File: src/rtl/id_remap_pkg.sv
// id_remap shared types and helpers.
// Unique-ID field layout and pack/unpack.
package id_remap_pkg;

  localparam int MAX_W    = 8;
  localparam int DEF_ROWS = 4;
  localparam int DEF_COLS = 4;
  localparam int ROW_W    = $clog2(DEF_ROWS);
  localparam int COL_W    = $clog2(DEF_COLS);
  localparam int OCC_W    = $clog2(DEF_ROWS * DEF_COLS) + 1;

  typedef logic [2*MAX_W-1:0] uid_raw_t;

  typedef struct packed {
    logic [MAX_W-1:0] row;
    logic [MAX_W-1:0] col;
  } uid_fields_t;

  function automatic uid_raw_t pack_uid(uid_fields_t f, int col_w);
    uid_raw_t mask;
    mask = (uid_raw_t'(1) << col_w) - uid_raw_t'(1);
    return (uid_raw_t'(f.row) << col_w) | (uid_raw_t'(f.col) & mask);
  endfunction

  function automatic uid_fields_t unpack_uid(uid_raw_t uid, int col_w);
    uid_fields_t f;
    uid_raw_t    mask;
    mask  = (uid_raw_t'(1) << col_w) - uid_raw_t'(1);
    f.row = MAX_W'(uid >> col_w);
    f.col = MAX_W'(uid & mask);
    return f;
  endfunction

endpackage

File: src/rtl/id_remap_prio_enc.sv
// Lowest-index set-bit finder.
// found_o is the OR of all requests.
module id_remap_prio_enc
  import id_remap_pkg::*;
#(
  parameter  int N  = 4,
  localparam int IW = (N > 1) ? $clog2(N) : 1
) (
  input  logic [N-1:0]  req_i,
  output logic          found_o,
  output logic [IW-1:0] idx_o
);

  // scan high to low so the lowest set bit wins
  always_comb begin
    found_o = |req_i;
    idx_o   = '0;
    for (int i = N - 1; i >= 0; i--) begin
      if (req_i[i]) idx_o = IW'(i);
    end
  end

endmodule

File: src/rtl/id_remap_table_mc.sv
// Multi-port ID remap table: rows bind an original ID,
// columns hold its outstanding transactions.
module id_remap_table_mc
  import id_remap_pkg::*;
#(
  parameter  int IN_ID_WIDTH    = 4,
  parameter  int NUM_ROWS       = DEF_ROWS,
  parameter  int NUM_COLS       = DEF_COLS,
  parameter  int OUT_ID_WIDTH   = ROW_W + COL_W,
  parameter  int NUM_FREE_PORTS = 2,
  localparam int RW  = $clog2(NUM_ROWS),
  localparam int CW  = $clog2(NUM_COLS),
  localparam int NS  = NUM_ROWS * NUM_COLS,
  localparam int OW  = $clog2(NS) + 1,
  localparam int P   = NUM_FREE_PORTS,
  localparam int DIW = (P > 1) ? $clog2(P) : 1
) (
  input  logic                            clk,
  input  logic                            rst_n,
  input  logic                            alloc_valid,
  input  logic [IN_ID_WIDTH-1:0]          alloc_orig_id,
  output logic                            alloc_ready,
  output logic [OUT_ID_WIDTH-1:0]         alloc_uid,
  input  logic [P-1:0]                    free_valid,
  input  logic [P-1:0][OUT_ID_WIDTH-1:0]  free_uid,
  output logic [P-1:0]                    rest_valid,
  output logic [P-1:0][IN_ID_WIDTH-1:0]   rest_orig_id,
  output logic [P-1:0]                    rest_err,
  output logic [OW-1:0]                   occupancy,
  output logic                            full,
  output logic                            empty
);

  if (OUT_ID_WIDTH < RW + CW) begin : g_bad_uid_w
    $error("OUT_ID_WIDTH narrower than row+col fields");
  end
  if (P < 1 || P > 4) begin : g_bad_ports
    $error("NUM_FREE_PORTS must be 1..4");
  end

  localparam logic [CW:0]   CNT_ONE = (CW + 1)'(1);
  localparam logic [OW-1:0] OCC_ONE = OW'(1);

  logic [NUM_COLS-1:0]    slot_v_q  [NUM_ROWS];
  logic [NUM_COLS-1:0]    slot_v_d  [NUM_ROWS];
  logic [IN_ID_WIDTH-1:0] slot_id_q [NUM_ROWS][NUM_COLS];
  logic [IN_ID_WIDTH-1:0] slot_id_d [NUM_ROWS][NUM_COLS];
  logic [NUM_ROWS-1:0]    bound_q, bound_d;
  logic [IN_ID_WIDTH-1:0] bid_q [NUM_ROWS];
  logic [IN_ID_WIDTH-1:0] bid_d [NUM_ROWS];
  logic [CW:0]            cnt_q [NUM_ROWS];
  logic [CW:0]            cnt_d [NUM_ROWS];
  logic [OW-1:0]          occ_q, occ_d;
  logic [P-1:0]           rv_q, rv_d, re_q, re_d;
  logic [P-1:0][IN_ID_WIDTH-1:0] rid_q, rid_d;

  logic [NUM_ROWS-1:0] hit_vec;
  logic                hit_any, unb_any, col_any;
  logic [RW-1:0]       hit_row, unb_row, sel_row;
  logic [CW-1:0]       sel_col;
  logic                alloc_fire;
  uid_fields_t         a_fld;
  uid_raw_t            a_raw;
  logic                unused_araw;

  logic [RW-1:0] f_row [P];
  logic [CW-1:0] f_col [P];
  logic [P-1:0]  ok;

  // rows already bound to the requested ID
  always_comb begin
    hit_vec = '0;
    for (int r = 0; r < NUM_ROWS; r++)
      hit_vec[r] = bound_q[r] && (bid_q[r] == alloc_orig_id);
  end

  id_remap_prio_enc #(.N(NUM_ROWS)) u_hit_enc (
    .req_i(hit_vec), .found_o(hit_any), .idx_o(hit_row)
  );

  id_remap_prio_enc #(.N(NUM_ROWS)) u_unb_enc (
    .req_i(~bound_q), .found_o(unb_any), .idx_o(unb_row)
  );

  assign sel_row = hit_any ? hit_row : unb_row;

  id_remap_prio_enc #(.N(NUM_COLS)) u_col_enc (
    .req_i(~slot_v_q[sel_row]), .found_o(col_any), .idx_o(sel_col)
  );

  assign alloc_ready = alloc_valid && (hit_any || unb_any) && col_any;
  assign alloc_fire  = alloc_ready;

  // build the zero-extended {row, col} unique ID
  always_comb begin
    a_fld     = '0;
    a_fld.row = MAX_W'(sel_row);
    a_fld.col = MAX_W'(sel_col);
    a_raw     = pack_uid(a_fld, CW);
  end

  assign alloc_uid   = a_raw[OUT_ID_WIDTH-1:0];
  assign unused_araw = ^a_raw[2*MAX_W-1:OUT_ID_WIDTH];

  for (genvar p = 0; p < P; p++) begin : g_port
    uid_fields_t    fld;
    logic [P-1:0]   same;
    logic           dup;
    logic           unused_fld;
    logic [DIW-1:0] unused_dup_idx;

    // decode row/col, ignoring upper uid bits
    always_comb fld = unpack_uid(uid_raw_t'(free_uid[p]), CW);

    assign f_row[p]   = fld.row[RW-1:0];
    assign f_col[p]   = fld.col[CW-1:0];
    assign unused_fld = ^{fld.row[MAX_W-1:RW], fld.col[MAX_W-1:CW]};

    // lower ports freeing the same slot this cycle
    always_comb begin
      same = '0;
      for (int q = 0; q < p; q++)
        same[q] = free_valid[q] && (f_row[q] == f_row[p])
                  && (f_col[q] == f_col[p]);
    end

    id_remap_prio_enc #(.N(P)) u_dup_enc (
      .req_i(same), .found_o(dup), .idx_o(unused_dup_idx)
    );

    assign ok[p] = free_valid[p] && slot_v_q[f_row[p]][f_col[p]] && !dup;
  end

  // table next state: frees clear, alloc sets, rows rebind on count
  always_comb begin
    slot_v_d  = slot_v_q;
    slot_id_d = slot_id_q;
    cnt_d     = cnt_q;
    bid_d     = bid_q;
    bound_d   = '0;
    occ_d     = occ_q;
    for (int p = 0; p < P; p++) begin
      if (ok[p]) begin
        slot_v_d[f_row[p]][f_col[p]] = 1'b0;
        cnt_d[f_row[p]] = cnt_d[f_row[p]] - CNT_ONE;
        occ_d = occ_d - OCC_ONE;
      end
    end
    if (alloc_fire) begin
      slot_v_d[sel_row][sel_col]  = 1'b1;
      slot_id_d[sel_row][sel_col] = alloc_orig_id;
      cnt_d[sel_row] = cnt_d[sel_row] + CNT_ONE;
      occ_d = occ_d + OCC_ONE;
      if (!bound_q[sel_row]) bid_d[sel_row] = alloc_orig_id;
    end
    for (int r = 0; r < NUM_ROWS; r++) begin
      bound_d[r] = (cnt_d[r] != '0);
      if (!bound_d[r]) bid_d[r] = '0;
    end
  end

  // restore results, read before the clear
  always_comb begin
    rv_d  = free_valid;
    re_d  = '0;
    rid_d = '0;
    for (int p = 0; p < P; p++) begin
      if (free_valid[p]) begin
        re_d[p] = !ok[p];
        if (ok[p]) rid_d[p] = slot_id_q[f_row[p]][f_col[p]];
      end
    end
  end

  // state registers
  always_ff @(posedge clk or negedge rst_n) begin
    if (!rst_n) begin
      for (int r = 0; r < NUM_ROWS; r++) begin
        slot_v_q[r] <= '0;
        bid_q[r]    <= '0;
        cnt_q[r]    <= '0;
        for (int c = 0; c < NUM_COLS; c++) slot_id_q[r][c] <= '0;
      end
      bound_q <= '0;
      occ_q   <= '0;
      rv_q    <= '0;
      re_q    <= '0;
      rid_q   <= '0;
    end else begin
      slot_v_q  <= slot_v_d;
      slot_id_q <= slot_id_d;
      bid_q     <= bid_d;
      cnt_q     <= cnt_d;
      bound_q   <= bound_d;
      occ_q     <= occ_d;
      rv_q      <= rv_d;
      re_q      <= re_d;
      rid_q     <= rid_d;
    end
  end

  assign rest_valid   = rv_q;
  assign rest_err     = re_q;
  assign rest_orig_id = rid_q;
  assign occupancy    = occ_q;
  assign full         = (occ_q == OW'(NS));
  assign empty        = (occ_q == '0);

endmodule
File: config.mk
export PLATFORM = ihp-sg13g2
export DESIGN_NAME = id_remap_table_mc
export DESIGN_NICKNAME = d
export VERILOG_FILES = /design/src/rtl/id_remap_pkg.sv /design/src/rtl/id_remap_prio_enc.sv /design/src/rtl/id_remap_table_mc.sv
export SDC_FILE = /design/constraint.sdc
export NUM_CORES = 1
export LEC_CHECK = 0
export BUFFER_PORTS_ARGS = -buffer_cell sg13g2_buf_4
export CORE_ASPECT_RATIO = 0.8
export CORE_MARGIN = 24
export CORE_UTILIZATION = 50
export CTS_CLUSTER_DIAMETER = 60
export CTS_CLUSTER_SIZE = 7
export DETAILED_ROUTE_END_ITERATION = 7
export GPL_ROUTABILITY_DRIVEN = 0
export PLACE_DENSITY = 0.68
export REMOVE_ABC_BUFFERS = 1
export SLEW_MARGIN = 30
export SYNTH_ARGS = -nofsm -noshare
export SYNTH_HDL_FRONTEND = slang
export SYNTH_HIERARCHICAL = 1
export SYNTH_SLANG_ARGS = --single-unit
File: constraint.sdc
create_clock -name clk -period 3.9 [get_ports clk]
set_clock_uncertainty 0.05 [all_clocks]
set_input_delay 0.39 -clock clk [delete_from_list [all_inputs] [get_ports clk]]
set_output_delay 0.39 -clock clk [all_outputs]
set_load 0.02 [all_outputs]
# After elaboration in Yosys (flattened, before gate mapping)
# Cells that the tools add are included.
# Widths: inputs -> output; s select.
[classes] bitwise=14 reduce_logical=34 eq_ne=15 n_mux=99 add_sub_neg=6 n_lt_le_gt_ge=17
[op_table] operator="$mux 16" count=10
[op_table] operator="$mux 4" count=23
[op_table] operator="$bmux 16 s2" count=2
[op_table] operator="$bwmux 64" count=1
[op_table] operator="$bmux 4 s2" count=5
[op_table] operator="$demux 4 s2" count=5
[op_table] operator="$bwmux 12" count=3
[op_table] operator="$mux 12" count=3
[op_table] operator="$and 16x16->16" count=2
[op_table] operator="$demux 16 s2" count=1
[op_table] operator="$not 16->16" count=2
[op_table] operator="$mux 3" count=9
[op_table] operator="$mux 2" count=13
[op_table] operator="$bmux 3 s2" count=3
[op_table] operator="$demux 3 s2" count=3
[op_table] operator="$ge 3x3->1 const B" count=6
[op_table] operator="$logic_and 1x1->1" count=18
[op_table] operator="$not 2->3" count=6
[op_table] operator="$bwmux 16" count=1
[op_table] operator="$eq 4x4->1" count=4
[op_table] operator="$ne 2x2->1 const B" count=8
[op_table] operator="$or 16x16->16" count=1
[op_table] operator="$mux 5" count=3
[op_table] operator="$lt 2x3->1 const B" count=4
[op_table] operator="19 further kinds" count=49
[word_totals] in_bits=17 elab_cells=219 output_inout_bits=24 ff_bits=129

# Logic depth before layout (Yosys ltp)
# Gate-level depths: netlist of the first run.
[logic_depth] ltp_word=24 mapped_depth=24 depth_no_buf=20

# Modules after synthesis
# Netlist of the first run, hierarchy kept.
[modules_own_cells] mod="id_remap_table_mc" n_inst=1 seq_area_each_um2=6319.6 area_per_inst_um2=15191.9 cells_per_inst=802
[modules_own_cells] mod="id_remap_prio_enc (u_col_enc ...)" n_inst=3 seq_area_each_um2=0.0 area_per_inst_um2=61.7 cells_per_inst=6
[modules_own_cells] mod="id_remap_prio_enc (g_port[0].u_dup_enc ...)" n_inst=2 seq_area_each_um2=0.0 area_per_inst_um2=18.1 cells_per_inst=2

# Worst setup path before layout of the first run
# OpenSTA, ideal clock, no wires.
[synth_path] path_kind="in2reg" from="input alloc_orig_id[2]" to="register slot_id_q[33] in the netlist's numbering" arrival_ps=3120 setup_ps=122 n_path_buf=6 path_slack_ps=607 cell_stages=21 required_time_ps=3728 path_cell_list="buf_1 > buf_1 > xor2_1 > nor3_1 > nand3b_1 > buf_1 > nor2b_1 > a21oi_1 > inv_1 > buf_1 > mux4_1 > inv_1 > nand3b_1 > and2_1 > nand2b_1 > inv_1 > nand3_1 > buf_1 > buf_1 > nor2_1 > mux2_1"
[synth_between] word_cells_on_any_way=39 cone_classes="order compare: 4; eq/ne: 4; mux: 17; bitwise: 3; reduce/logical: 11"
[synth_rtl] item="start: declaration" line="id_remap_table_mc.sv:21" source="input logic [IN_ID_WIDTH-1:0] alloc_orig_id,"
[synth_rtl] item="$eq 4x4->1" line="id_remap_table_mc.sv:74" source="hit_vec[r] = bound_q[r] && (bid_q[r] == alloc_orig_id);"
[synth_rtl] item="$logic_and 1x1->1" line="id_remap_table_mc.sv:74"
[synth_rtl] item="net hit_vec[0]" line="id_remap_table_mc.sv:57" source="logic [NUM_ROWS-1:0] hit_vec;"
[synth_rtl] item="$reduce_or 4->1" line="id_remap_prio_enc.sv:16" source="found_o = |req_i;"
[synth_rtl] item="net hit_any" line="id_remap_table_mc.sv:58" source="logic hit_any, unb_any, col_any;"
[synth_rtl] item="$mux 2" line="id_remap_table_mc.sv:85" source="assign sel_row = hit_any ? hit_row : unb_row;"
[synth_rtl] item="$not 2->3 (not written as such)" line="id_remap_table_mc.sv:88" source=".req_i(~slot_v_q[sel_row]), .found_o(col_any), .idx_o(sel_col)"
[synth_rtl] item="$bmux 4 s2" line="id_remap_table_mc.sv:88"
[synth_rtl] item="$mux 4 (not written as such) (2 in a row)" line="id_remap_table_mc.sv:88"
[synth_rtl] item="$not 4->4" line="id_remap_table_mc.sv:88"
[synth_rtl] item="$reduce_or 4->1" line="id_remap_prio_enc.sv:16"
[synth_rtl] item="net col_any" line="id_remap_table_mc.sv:58"
[synth_rtl] item="$logic_and 1x1->1" line="id_remap_table_mc.sv:91" source="assign alloc_ready = alloc_valid && (hit_any || unb_any) && col_any;"
[synth_rtl] item="net alloc_ready" line="id_remap_table_mc.sv:22" source="output logic alloc_ready,"
[synth_rtl] item="end signal: assignment" line="id_remap_table_mc.sv:191" source="slot_id_q <= slot_id_d;"
[synth_rtl] item="end: declaration" line="id_remap_table_mc.sv:46" source="logic [IN_ID_WIDTH-1:0] slot_id_q [NUM_ROWS][NUM_COLS];"
# The timed path passes the listed nets, and every way through them passes these cells. The select of a mux whose other input is x is not followed.
# A chain may end at the register's enable or synchronous reset.

# Final worst setup path of the first run
[layout_path] from="input alloc_orig_id[3]" to="register slot_id_q[49] in the netlist's numbering"
[layout_between] word_cells_on_any_way=39 cone_classes="order compare: 4; eq/ne: 4; mux: 17; bitwise: 3; reduce/logical: 11"
[layout_rtl] item="$eq 4x4->1" line="id_remap_table_mc.sv:74"
[layout_rtl] item="$logic_and 1x1->1" line="id_remap_table_mc.sv:74"
[layout_rtl] item="net hit_vec[0]" line="id_remap_table_mc.sv:57"
[layout_rtl] item="$reduce_or 4->1" line="id_remap_prio_enc.sv:16"
[layout_rtl] item="net hit_any" line="id_remap_table_mc.sv:58"
[layout_rtl] item="$mux 2" line="id_remap_table_mc.sv:85"
[layout_rtl] item="$not 2->3 (not written as such)" line="id_remap_table_mc.sv:88"
[layout_rtl] item="$bmux 4 s2" line="id_remap_table_mc.sv:88"
[layout_rtl] item="$mux 4 (not written as such) (2 in a row)" line="id_remap_table_mc.sv:88"
[layout_rtl] item="$not 4->4" line="id_remap_table_mc.sv:88"
[layout_rtl] item="$reduce_or 4->1" line="id_remap_prio_enc.sv:16"
[layout_rtl] item="net col_any" line="id_remap_table_mc.sv:58"
[layout_rtl] item="$logic_and 1x1->1" line="id_remap_table_mc.sv:91"
# The timed path passes the listed nets, and every way through them passes these cells. The select of a mux whose other input is x is not followed.

==> impl_metrics.csv, run 1 <==
group,metric,value,unit
die,num_rows,40,
sta,fin_tns_setup,0,ns
sta,fin_crit_sh,89.2,%
sta,fin_crit,3.48,ns
clock_tree,htree_levels,5,
global_routing,grt_pass1_vias,7171,
routing,wl_metal2,15600,um
routing,antenna_left,0,
global_routing,overflow,0,
finish,nets,933,
finish,drive_gt1_share,11.5,%
sta,relSlewSlack,79.2,%
place,dp_cells,865,
setup_path,worstSetupPathType,"input port to flop",
routing,drt_wl_total,33100,um
setup_path,crit_fanout,7,
setup_path,cp_top_family,"simple AND/OR/NAND/NOR gates",
run_status,violations,"max-fanout violations",
hold_path,min_path_type,"input port to flop",
finish,final_area,0.0173,mm^2
synth,syn_area_per_cell,18.7,um^2
clock_tree,clock_path_buffers,3,
die,fp.dieH,205,um
setup_path,worst_setup_path_end_kind,"flop",
global_routing,grt_max_degree,17,
clock_tree,cts_tree,"built",
pwr,power_density,379,mW/mm^2
routing,via_count,6730,
routing,wl_per_cell,36.1,um
clock_tree,clock-sinks,129,
setup_path,cp_cell_sequence,"buf_4 > buf_1 > xnor2_1 > nand3_1 > nor3_1 > nand3b_1 > nor2b_1 > a21oi_1 > mux4_1 > inv_1 > inv_1 > nand3b_1 > and2_1 > nand2b_1 > inv_1 > nand3_1 > nor2_1 > mux2_1",
clock_tree,clkTransAtPathRegs,0.02,ns
setup_path,crit_top_cell,"inv_1",
routing,wl_metal3,16400,um
finish,area_delta_synth_final,12.5,%
routing,drc,0,
routing,dr.max_layer_used,"Metal5",
die,nWellTaps,0,
sta,slew_viol_final,0,
setup_path,critPathBufInv,5,
routing,vias_per_cell,7.36,
pwr,power,0.00656,W
clock_tree,cts_root_buf,"buf_8",
die,core,0.0296,mm^2
sta,fanout_violations,1,
global_routing,antenna_found_initial,0,
die,fp.dieW,244,um
pwr,vdd_drop_max,0.00415,V
clock_tree,ctsResizeCount,0,
place,hpwl,25300,um
clock_tree,postCtsHoldBufs,0,
clock_tree,clk_latency,0.37,ns
clock_tree,postCtsSetupBuffers,0,
pwr,p_leak,901,nW
setup_path,cp.arrival,3.67,ns
finish,final_util,58.5,%
clock_tree,numCtsBuffers,49,
sta,rsz0062_at_grt,"no",
sta,fmax,0.288,GHz
synth,synth_warnings,8,
routing,wl_metal4,1000,um
run_status,status,"complete, but fails checks",
die,pin_count,41,
setup_path,cp_slowest_cell,"nor2_1",
setup_path,cp_slowest_stage_delay,0.50,ns
finish,n_antenna_cell,0,
sta,hold_viol_final,0,
place,port_buffers,40,
die,die_area,0.0500,mm^2
sta,worst_pin_slew,0.521,ns
global_routing,grt_first_pass_wirelength,51100,um
place,place_area,0.0158,mm^2
routing,drt_iter0_drc,498,
routing,drt_pre_antenna_iters,5,
setup_path,cp-start-kind,"input port",
sta,setup_viol,0,
global_routing,track_usage,8.81,%
synth,syn_area,0.0154,mm^2
synth,synth_cells,822,
job,cap_violations,0,
die,start_util,52.0,%
setup_path,required,4.10,ns
finish,fin_cells,915,
==> metal layers <==
layer,vias to the layer above,GRT usage [%]
Metal1,3277,-
Metal2,3245,19.6
Metal3,202,15.8
Metal4,6,0.147
Metal5,-,0.0140
==> state kept, by name, summed over array words and instances, names as in the netlist <==
name	flops
rest_err	2
rest_orig_id	8
slot_id_q	64
occupancy	5
rest_valid	2
slot_v_q	16
cnt_q	12
bound_q	4
bid_q	16
==> report_power, final <==
| part | internal, W | switching (W) |
|---|---|---|
| clock network | 0.00121 | 0.000496 |
| logic | 0.00102 | 0.00107 |
| registers | 0.00248 | 0.000282 |
| total | 0.00472 | 0.00185 |
==> layout by cell type, fill, tap and decap left out, drive strengths merged, types with 16 or more instances in the layout <==
| master | count |
|---|---|
| nand2b | 27 |
| nor3 | 30 |
| dfrbpq | 129 |
| nor2 | 59 |
| buf | 166 |
| nor2b | 24 |
| mux2 | 106 |
| o21ai | 65 |
| nand3 | 16 |
| mux4 | 53 |
| a21oi | 23 |
| nand2 | 29 |
| xnor2 | 28 |
| inv | 35 |
| and2 | 34 |
==> worst register-to-register path: stages (launching register included) <==
cell and delay, ns:
dfrbpq_1 0.20, xnor2_1 0.11, nand3_1 0.11, nor3_1 0.22, nand3b_1 0.18, nor2b_1 0.06
a21oi_1 0.38, mux4_1 0.34, inv_1 0.06, inv_1 0.06, nand3b_1 0.05, and2_1 0.09
nand2b_1 0.09, inv_1 0.11, nand3_1 0.38, nor2_1 0.50, mux2_1 0.26
==> final cells by class <==
cell class,count,area (um^2)
flip-flops and latches,129,6320
inverters,34,185
tie cells,3,21.8
repair buffers,117,1140
clock inverters,1,5.44
fillers,1476,12300
multi-input cells,582,8140
clock buffers,49,1500
==> final timing paths <==
| kind | startpoint | end | slack (ns) | cells past startpoint |
|---|---|---|---|---|
| worst max-delay path | alloc_orig_id[3] | slot_id_q[49]$_DFFE_PN0P_ | 0.42 | 18 |
| worst min-delay path | free_valid[1] | rest_valid[1]$_DFF_PN0_ | 0.06 | 1 |
| worst max register to register | bid_q[15]$_DFFE_PN0P_ | slot_id_q[49]$_DFFE_PN0P_ | 0.54 | 16 |
| worst min register to register | occupancy[2]$_DFF_PN0_ | occupancy[2]$_DFF_PN0_ | 0.26 | 1 |
| max in group asynchronous | rst_n | rest_valid[0]$_DFF_PN0_ | 2.58 | 5 |
| min in group asynchronous | rst_n | bid_q[13]$_DFFE_PN0P_ | 0.19 | 1 |
==> metrics by stage <==
| stage | worst slack (ns) | hold WS (ns) |
|---|---|---|
| floorplan | 0.662 | 0.249 |
| global placement | 0.295 | 0.242 |
| detailed placement | 0.151 | 0.256 |
| CTS | 0.492 | 0.0475 |
| global route | 0.155 | 0.00224 |
| finish | 0.422 | 0.0612 |
Power figures use the tool's default switching activity.
==> run 2, diff against run 1 <==
- CORE_UTILIZATION: 50 -> 35
- PLACE_DENSITY: 0.68 -> 0.51
==> run 2 against run 1 <==
Against the previous run: the run still ends with max-fanout violations unresolved; largest power group unchanged; sequential share of layout area down 0.13 points; register-to-register slack better by 0.21 ns; combinational power hardly changed.
==> impl_metrics.csv, run 2 (synthesized netlist as in run 1, its figures left out) <==
group,metric,value,unit
clock_tree,clk_latency,0.37,ns
routing,drc,0,
finish,final_util,40.9,%
sta,fin_crit,3.23,ns
global_routing,grt_max_degree,17,
routing,wl_metal3,18400,um
die,die_area,0.0665,mm^2
finish,drive_gt1_share,11.6,%
sta,fin_tns_setup,0,ns
routing,wl_metal4,356,um
routing,dr.max_layer_used,"Metal5",
clock_tree,ctsResizeCount,0,
sta,fmax,0.309,GHz
setup_path,cp_slowest_cell,"nand3_1",
routing,antenna_left,0,
sta,slew_viol_final,0,
finish,layout_common_cells,"129 x dfrbpq_1, 106 x mux2_1, 82 x buf_1",
sta,setup_viol,0,
clock_tree,clock-sinks,129,
pwr,vdd_drop_max,0.00289,V
setup_path,crit_fanout,8,
clock_tree,postCtsHoldBufs,0,
sta,hold_viol_final,0,
clock_tree,cts_root_buf,"buf_8",
setup_path,required,4.10,ns
routing,vias_per_cell,7.14,
setup_path,cp-start-kind,"input port",
routing,wl_per_cell,37.8,um
setup_path,cp_cell_sequence,"buf_4 > buf_1 > xnor2_1 > nand3_1 > nor3_1 > nand3b_1 > nor2b_1 > a21oi_1 > buf_1 > mux4_1 > inv_1 > inv_1 > nand3b_1 > and2_1 > nand2b_1 > inv_1 > nand3_1 > nor2_1 > mux2_1 > and2_1",
die,pin_count,41,
setup_path,worst_setup_path_end_kind,"flop",
sta,fin_hold_ws,0.0684,ns
global_routing,grt_first_pass_wirelength,52900,um
global_routing,antenna_found_initial,0,
place,dp_cells,873,
sta,worst_pin_slew,0.478,ns
global_routing,track_usage,6.95,%
clock_tree,cts_tree,"built",
run_status,violations,"max-fanout violations",
finish,nets,941,
routing,wl_metal2,16100,um
run_status,status,"complete, but fails checks",
die,fp.dieH,236,um
setup_path,reg2reg_depth,18,
finish,largest_register_ffs,64,
pwr,power_density,377,mW/mm^2
global_routing,overflow,0,
sta,rsz0062_at_grt,"no",
routing,drt_pre_antenna_iters,4,
clock_tree,clock_path_buffers,3,
die,core,0.0425,mm^2
routing,drt_iter0_drc,326,
hold_path,min_path_type,"input port to flop",
clock_tree,numCtsBuffers,49,
setup_path,cp_slowest_stage_delay,0.38,ns
finish,area_delta_synth_final,12.9,%
place,port_buffers,40,
finish,fin_cells,923,
sta,relSlewSlack,81.0,%
die,start_util,36.2,%
setup_path,worstSetupPathType,"input port to flop",
pwr,p_leak,1700,nW
sta,fanout_violations,1,
job,cap_violations,0,
hold_path,holdPathStages,1,
finish,top_register,"slot_id_q",
finish,top_regs,"slot_id_q x64, bid_q x16, slot_v_q x16",
die,nWellTaps,0,
routing,via_count,6591,
clock_tree,clkTransAtPathRegs,0.02,ns
routing,drt_wl_total,34900,um
setup_path,cp.arrival,3.43,ns
place,hpwl,27100,um
finish,n_antenna_cell,0,
sta,fin_crit_sh,82.9,%
clock_tree,postCtsSetupBuffers,0,
finish,final_common_cell,"dfrbpq_1",
clock_tree,htree_levels,5,
die,fp.dieW,282,um
setup_path,crit_top_cell,"inv_1",
finish,n_fill_cell,2499,
global_routing,grt_pass1_vias,7205,
die,num_rows,48,
run 2: per-stage QoR:
| stage | setup slack [ns] | area (um^2) | total power [W] |
|---|---|---|---|
| after detailed placement | 0.336 | 15900 | 0.00482 |
| after global placement | 0.478 | 15900 | 0.00485 |
| after global routing | 0.372 | 17400 | 0.00686 |
| after CTS | 0.691 | 17400 | 0.00656 |
| after floorplan | 0.662 | 14700 | 0.00411 |
| final | 0.665 | 17400 | 0.00655 |
run 2: layout make-up:
| class | instances | area [um^2] | area share, % |
|---|---|---|---|
| inverters | 34 | 185 | 1.07 |
| tie cells | 3 | 21.8 | 0.125 |
| repair buffers | 125 | 1200 | 6.92 |
| flip-flops and latches | 129 | 6320 | 36.4 |
| clock inverters | 1 | 5.44 | 0.0313 |
| clock buffers | 49 | 1500 | 8.66 |
| multi-input cells | 582 | 8140 | 46.8 |
run 2: worst paths after layout:
| path | startpoint | end | slack (ns) |
|---|---|---|---|
| min | free_valid[0] | rest_valid[0]$_DFF_PN0_ | 0.07 |
| min reg2reg | occupancy[2]$_DFF_PN0_ | occupancy[2]$_DFF_PN0_ | 0.25 |
| max | alloc_orig_id[1] | bid_q[6]$_DFFE_PN0P_ | 0.67 |
| max reg2reg | bid_q[15]$_DFFE_PN0P_ | bid_q[6]$_DFFE_PN0P_ | 0.75 |
| min in group asynchronous | rst_n | bid_q[12]$_DFFE_PN0P_ | 0.19 |
| max in group asynchronous | rst_n | slot_id_q[32]$_DFFE_PN0P_ | 2.63 |
run 2: per-layer routing:
| layer | vias up | GRT usage (%) |
|---|---|---|
| Metal1 | 3290 | - |
| Metal2 | 3203 | 14.7 |
| Metal3 | 94 | 13.2 |
| Metal4 | 4 | 0 |
| Metal5 | - | 0 |
run 2: critical path: cells and delay by family:
kind | cells | cell delay [ns]
buffers and inverters | 6 | 0.73
multiplexers | 2 | 0.53
AND/OR/NAND/NOR | 10 | 1.59
XOR/XNOR | 1 | 0.12
AO/OA/AOI/OAI | 1 | 0.07
run 2: power by group:
| part | internal (W) | switching (W) |
|---|---|---|
| clock network | 0.00121 | 0.000507 |
| registers | 0.00248 | 0.000262 |
| logic | 0.00103 | 0.00105 |
| total | 0.00473 | 0.00182 |
==> run 3, diff against run 2 <==
- clock period: 3.9 -> 3.25 ns (I/O delays scaled with it)
==> run 3 against run 2 <==
Against the previous run: the flow still finishes with violations (max-fanout violations); largest cell class unchanged; clock power is 20% higher; register-to-register slack worse by 0.34 ns; design area is 0.91% higher; critical path depth is 4 lower; final cell count is 2.1% higher; non-clock buffer count is 19 higher; routed wire length is 0.38% lower; first-iteration DRC count is 23% higher; clock-buffer cell count stayed put.
==> impl_metrics.csv, run 3 (synthesized netlist as in run 1, its figures left out) <==
group,metric,value,unit
routing,drt_wl_total,34800,um
pwr,switching_share,27.8,%
pwr,p_leak,1680,nW
setup_path,crit_top_cell,"inv_1",
run_status,status,"complete, but fails checks",
die,fp.dieH,236,um
sta,fin_crit,2.88,ns
pwr,p_sw,0.00220,W
setup_path,cp_slowest_stage_delay,0.26,ns
pwr,power_frac_comb,32.1,%
setup_path,rrSetupSlack,0.41,ns
die,pin_count,41,
global_routing,overflow,0,
run_status,violations,"max-fanout violations",
finish,final_util,41.3,%
global_routing,grt_pass1_vias,7231,
routing,drt_pre_antenna_iters,4,
setup_path,worst_setup_path_end_kind,"output pin",
pwr,clkPwrFrac,26.1,%
routing,wl_per_cell,36.9,um
setup_path,cp_cell_sequence,"xnor2_1 > nand3_1 > nor3_1 > nand3b_1 > nor2b_1 > a21oi_1 > buf_2 > mux4_1 > inv_1 > inv_1 > nand3b_1 > and2_1 > nand2b_1 > inv_1 > buf_1 > buf_4",
routing,antenna_left,0,
clock_tree,clock-sinks,129,
die,start_util,36.2,%
global_routing,grt_max_degree,17,
finish,n_fill_cell,2536,
place,dp_cells,890,
die,num_rows,48,
die,fp.dieW,282,um
die,nWellTaps,0,
routing,vias_per_cell,7.01,
finish,layout_common_cells,"129 x dfrbpq_1, 106 x mux2_1, 98 x buf_1",
global_routing,grt_first_pass_wirelength,52300,um
sta,relSlewSlack,81.8,%
finish,n_antenna_cell,0,
job,cap_violations,0,
routing,via_count,6603,
sta,hold_viol_final,0,
clock_tree,clock_path_buffers,3,
finish,top_regs,"slot_id_q x64, bid_q x16, slot_v_q x16",
pwr,share_seq_of_total_power,41.8,%
sta,slew_viol_final,0,
sta,worst_slack,0.367,ns
place,place_ws,0.136,ns
global_routing,antenna_found_initial,0,
sta,fin_crit_sh,88.7,%
clock_tree,numCtsBuffers,49,
pwr,vdd_drop_max,0.00515,V
finish,drive_gt1_share,11.5,%
setup_path,required,2.87,ns
finish,fin_cells,942,
setup_path,cp_slowest_cell,"mux4_1",
hold_path,min_path_type,"input port to async pin",
setup_path,worstSetupPathType,"flop to output pin",
sta,fin_hold_ws,0.118,ns
clock_tree,cts_root_buf,"buf_8",
pwr,internal_power,0.00570,W
die,core,0.0425,mm^2
clock_tree,htree_levels,5,
place,port_buffers,40,
sta,rsz0062_at_grt,"no",
clock_tree,clk_latency,0.38,ns
finish,area_delta_synth_final,13.9,%
global_routing,track_usage,6.91,%
place,hpwl,27100,um
sta,worst_pin_slew,0.455,ns
setup_path,cp.arrival,2.51,ns
sta,fin_tns_setup,0,ns
routing,drc,0,
finish,top_register,"slot_id_q",
sta,fanout_violations,1,
pwr,power_density,450,mW/mm^2
setup_path,cp-start-kind,"flop",
finish,final_common_cell,"dfrbpq_1",
die,die_area,0.0665,mm^2
finish,largest_register_ffs,64,
clock_tree,cts_tree,"built",
sta,fmax,0.347,GHz
finish,nets,960,
routing,drt_iter0_drc,400,
setup_path,crit_fanout,6,
clock_tree,clkTransAtPathRegs,0.02,ns
sta,setup_viol,0,
## run 3: cell count changes in the layout (fill, tap and decap cells not counted), sizes merged
cell,before,now
buf,174,191
dlygate4sd3,0,2
## run 3: path summary, 6_finish.rpt
path | from | cells past startpoint | to
setup / recovery | bid_q[15]$_DFFE_PN0P_ | 16 | alloc_ready
hold / removal | rst_n | 1 | slot_id_q[19]$_DFFE_PN0P_
setup reg to reg | bid_q[15]$_DFFE_PN0P_ | 19 | bid_q[10]$_DFFE_PN0P_
hold reg to reg | occupancy[2]$_DFF_PN0_ | 1 | occupancy[2]$_DFF_PN0_
max in group asynchronous | rst_n | 5 | cnt_q[6]$_DFF_PN0_
min in group clk | alloc_orig_id[0] | 3 | bid_q[4]$_DFFE_PN0P_
## run 3: area by class of cell
type	instances	area (um^2)	share of cell area (%)
sequential	129	6320	36.0
timing repair buffer	144	1360	7.76
clock buffer	49	1500	8.58
inverter	34	185	1.06
clock inverter	1	5.44	0.0310
multi-input combinational	582	8140	46.4
tie	3	21.8	0.124
## run 3: power by group through the flow
stage / sequential, W / combinational, W / clock, W
6_report: 0.00330 / 0.00253 / 0.00206
4_1_cts: 0.00330 / 0.00253 / 0.00207
3_5_place_dp: 0.00331 / 0.00252 / 0
5_1_grt: 0.00335 / 0.00275 / 0.00216
3_3_place_gp: 0.00332 / 0.00253 / 0
2_1_floorplan: 0.00320 / 0.00173 / 0
## run 3: what timing repair did
item | 4_1_cts | 5_1_grt
hold buffers | 2 | 0
hold endpoints to repair | 2 | 0
setup buffers | 0 | 0
gates resized for setup | 0 | 0
## run 3: layer usage
layer   vias to the layer above  global-route usage (%)  wire length, um
Metal4                        2                  0.0390              656
Metal5                        -                       0                1
Metal2                     3164                    14.3            15500
Metal1                     3340                       -                -
Metal3                       97                    13.3            18600
## run 3: critical path: cells and delay by family (launching register included)
family,cells,cell delay [ns]
buffers and inverters,6,0.78
XOR/XNOR,1,0.09
flip-flops,1,0.18
multiplexers,1,0.26
AND/OR/NAND/NOR,7,0.75
AO/OA/AOI/OAI,1,0.07
## run 3: stage by stage
stage	area [um^2]	total power, W
after floorplan	14700	0.00494
after global placement	16000	0.00585
after detailed placement	16000	0.00582
after CTS	17500	0.00790
after global routing	17500	0.00826
final	17500	0.00789
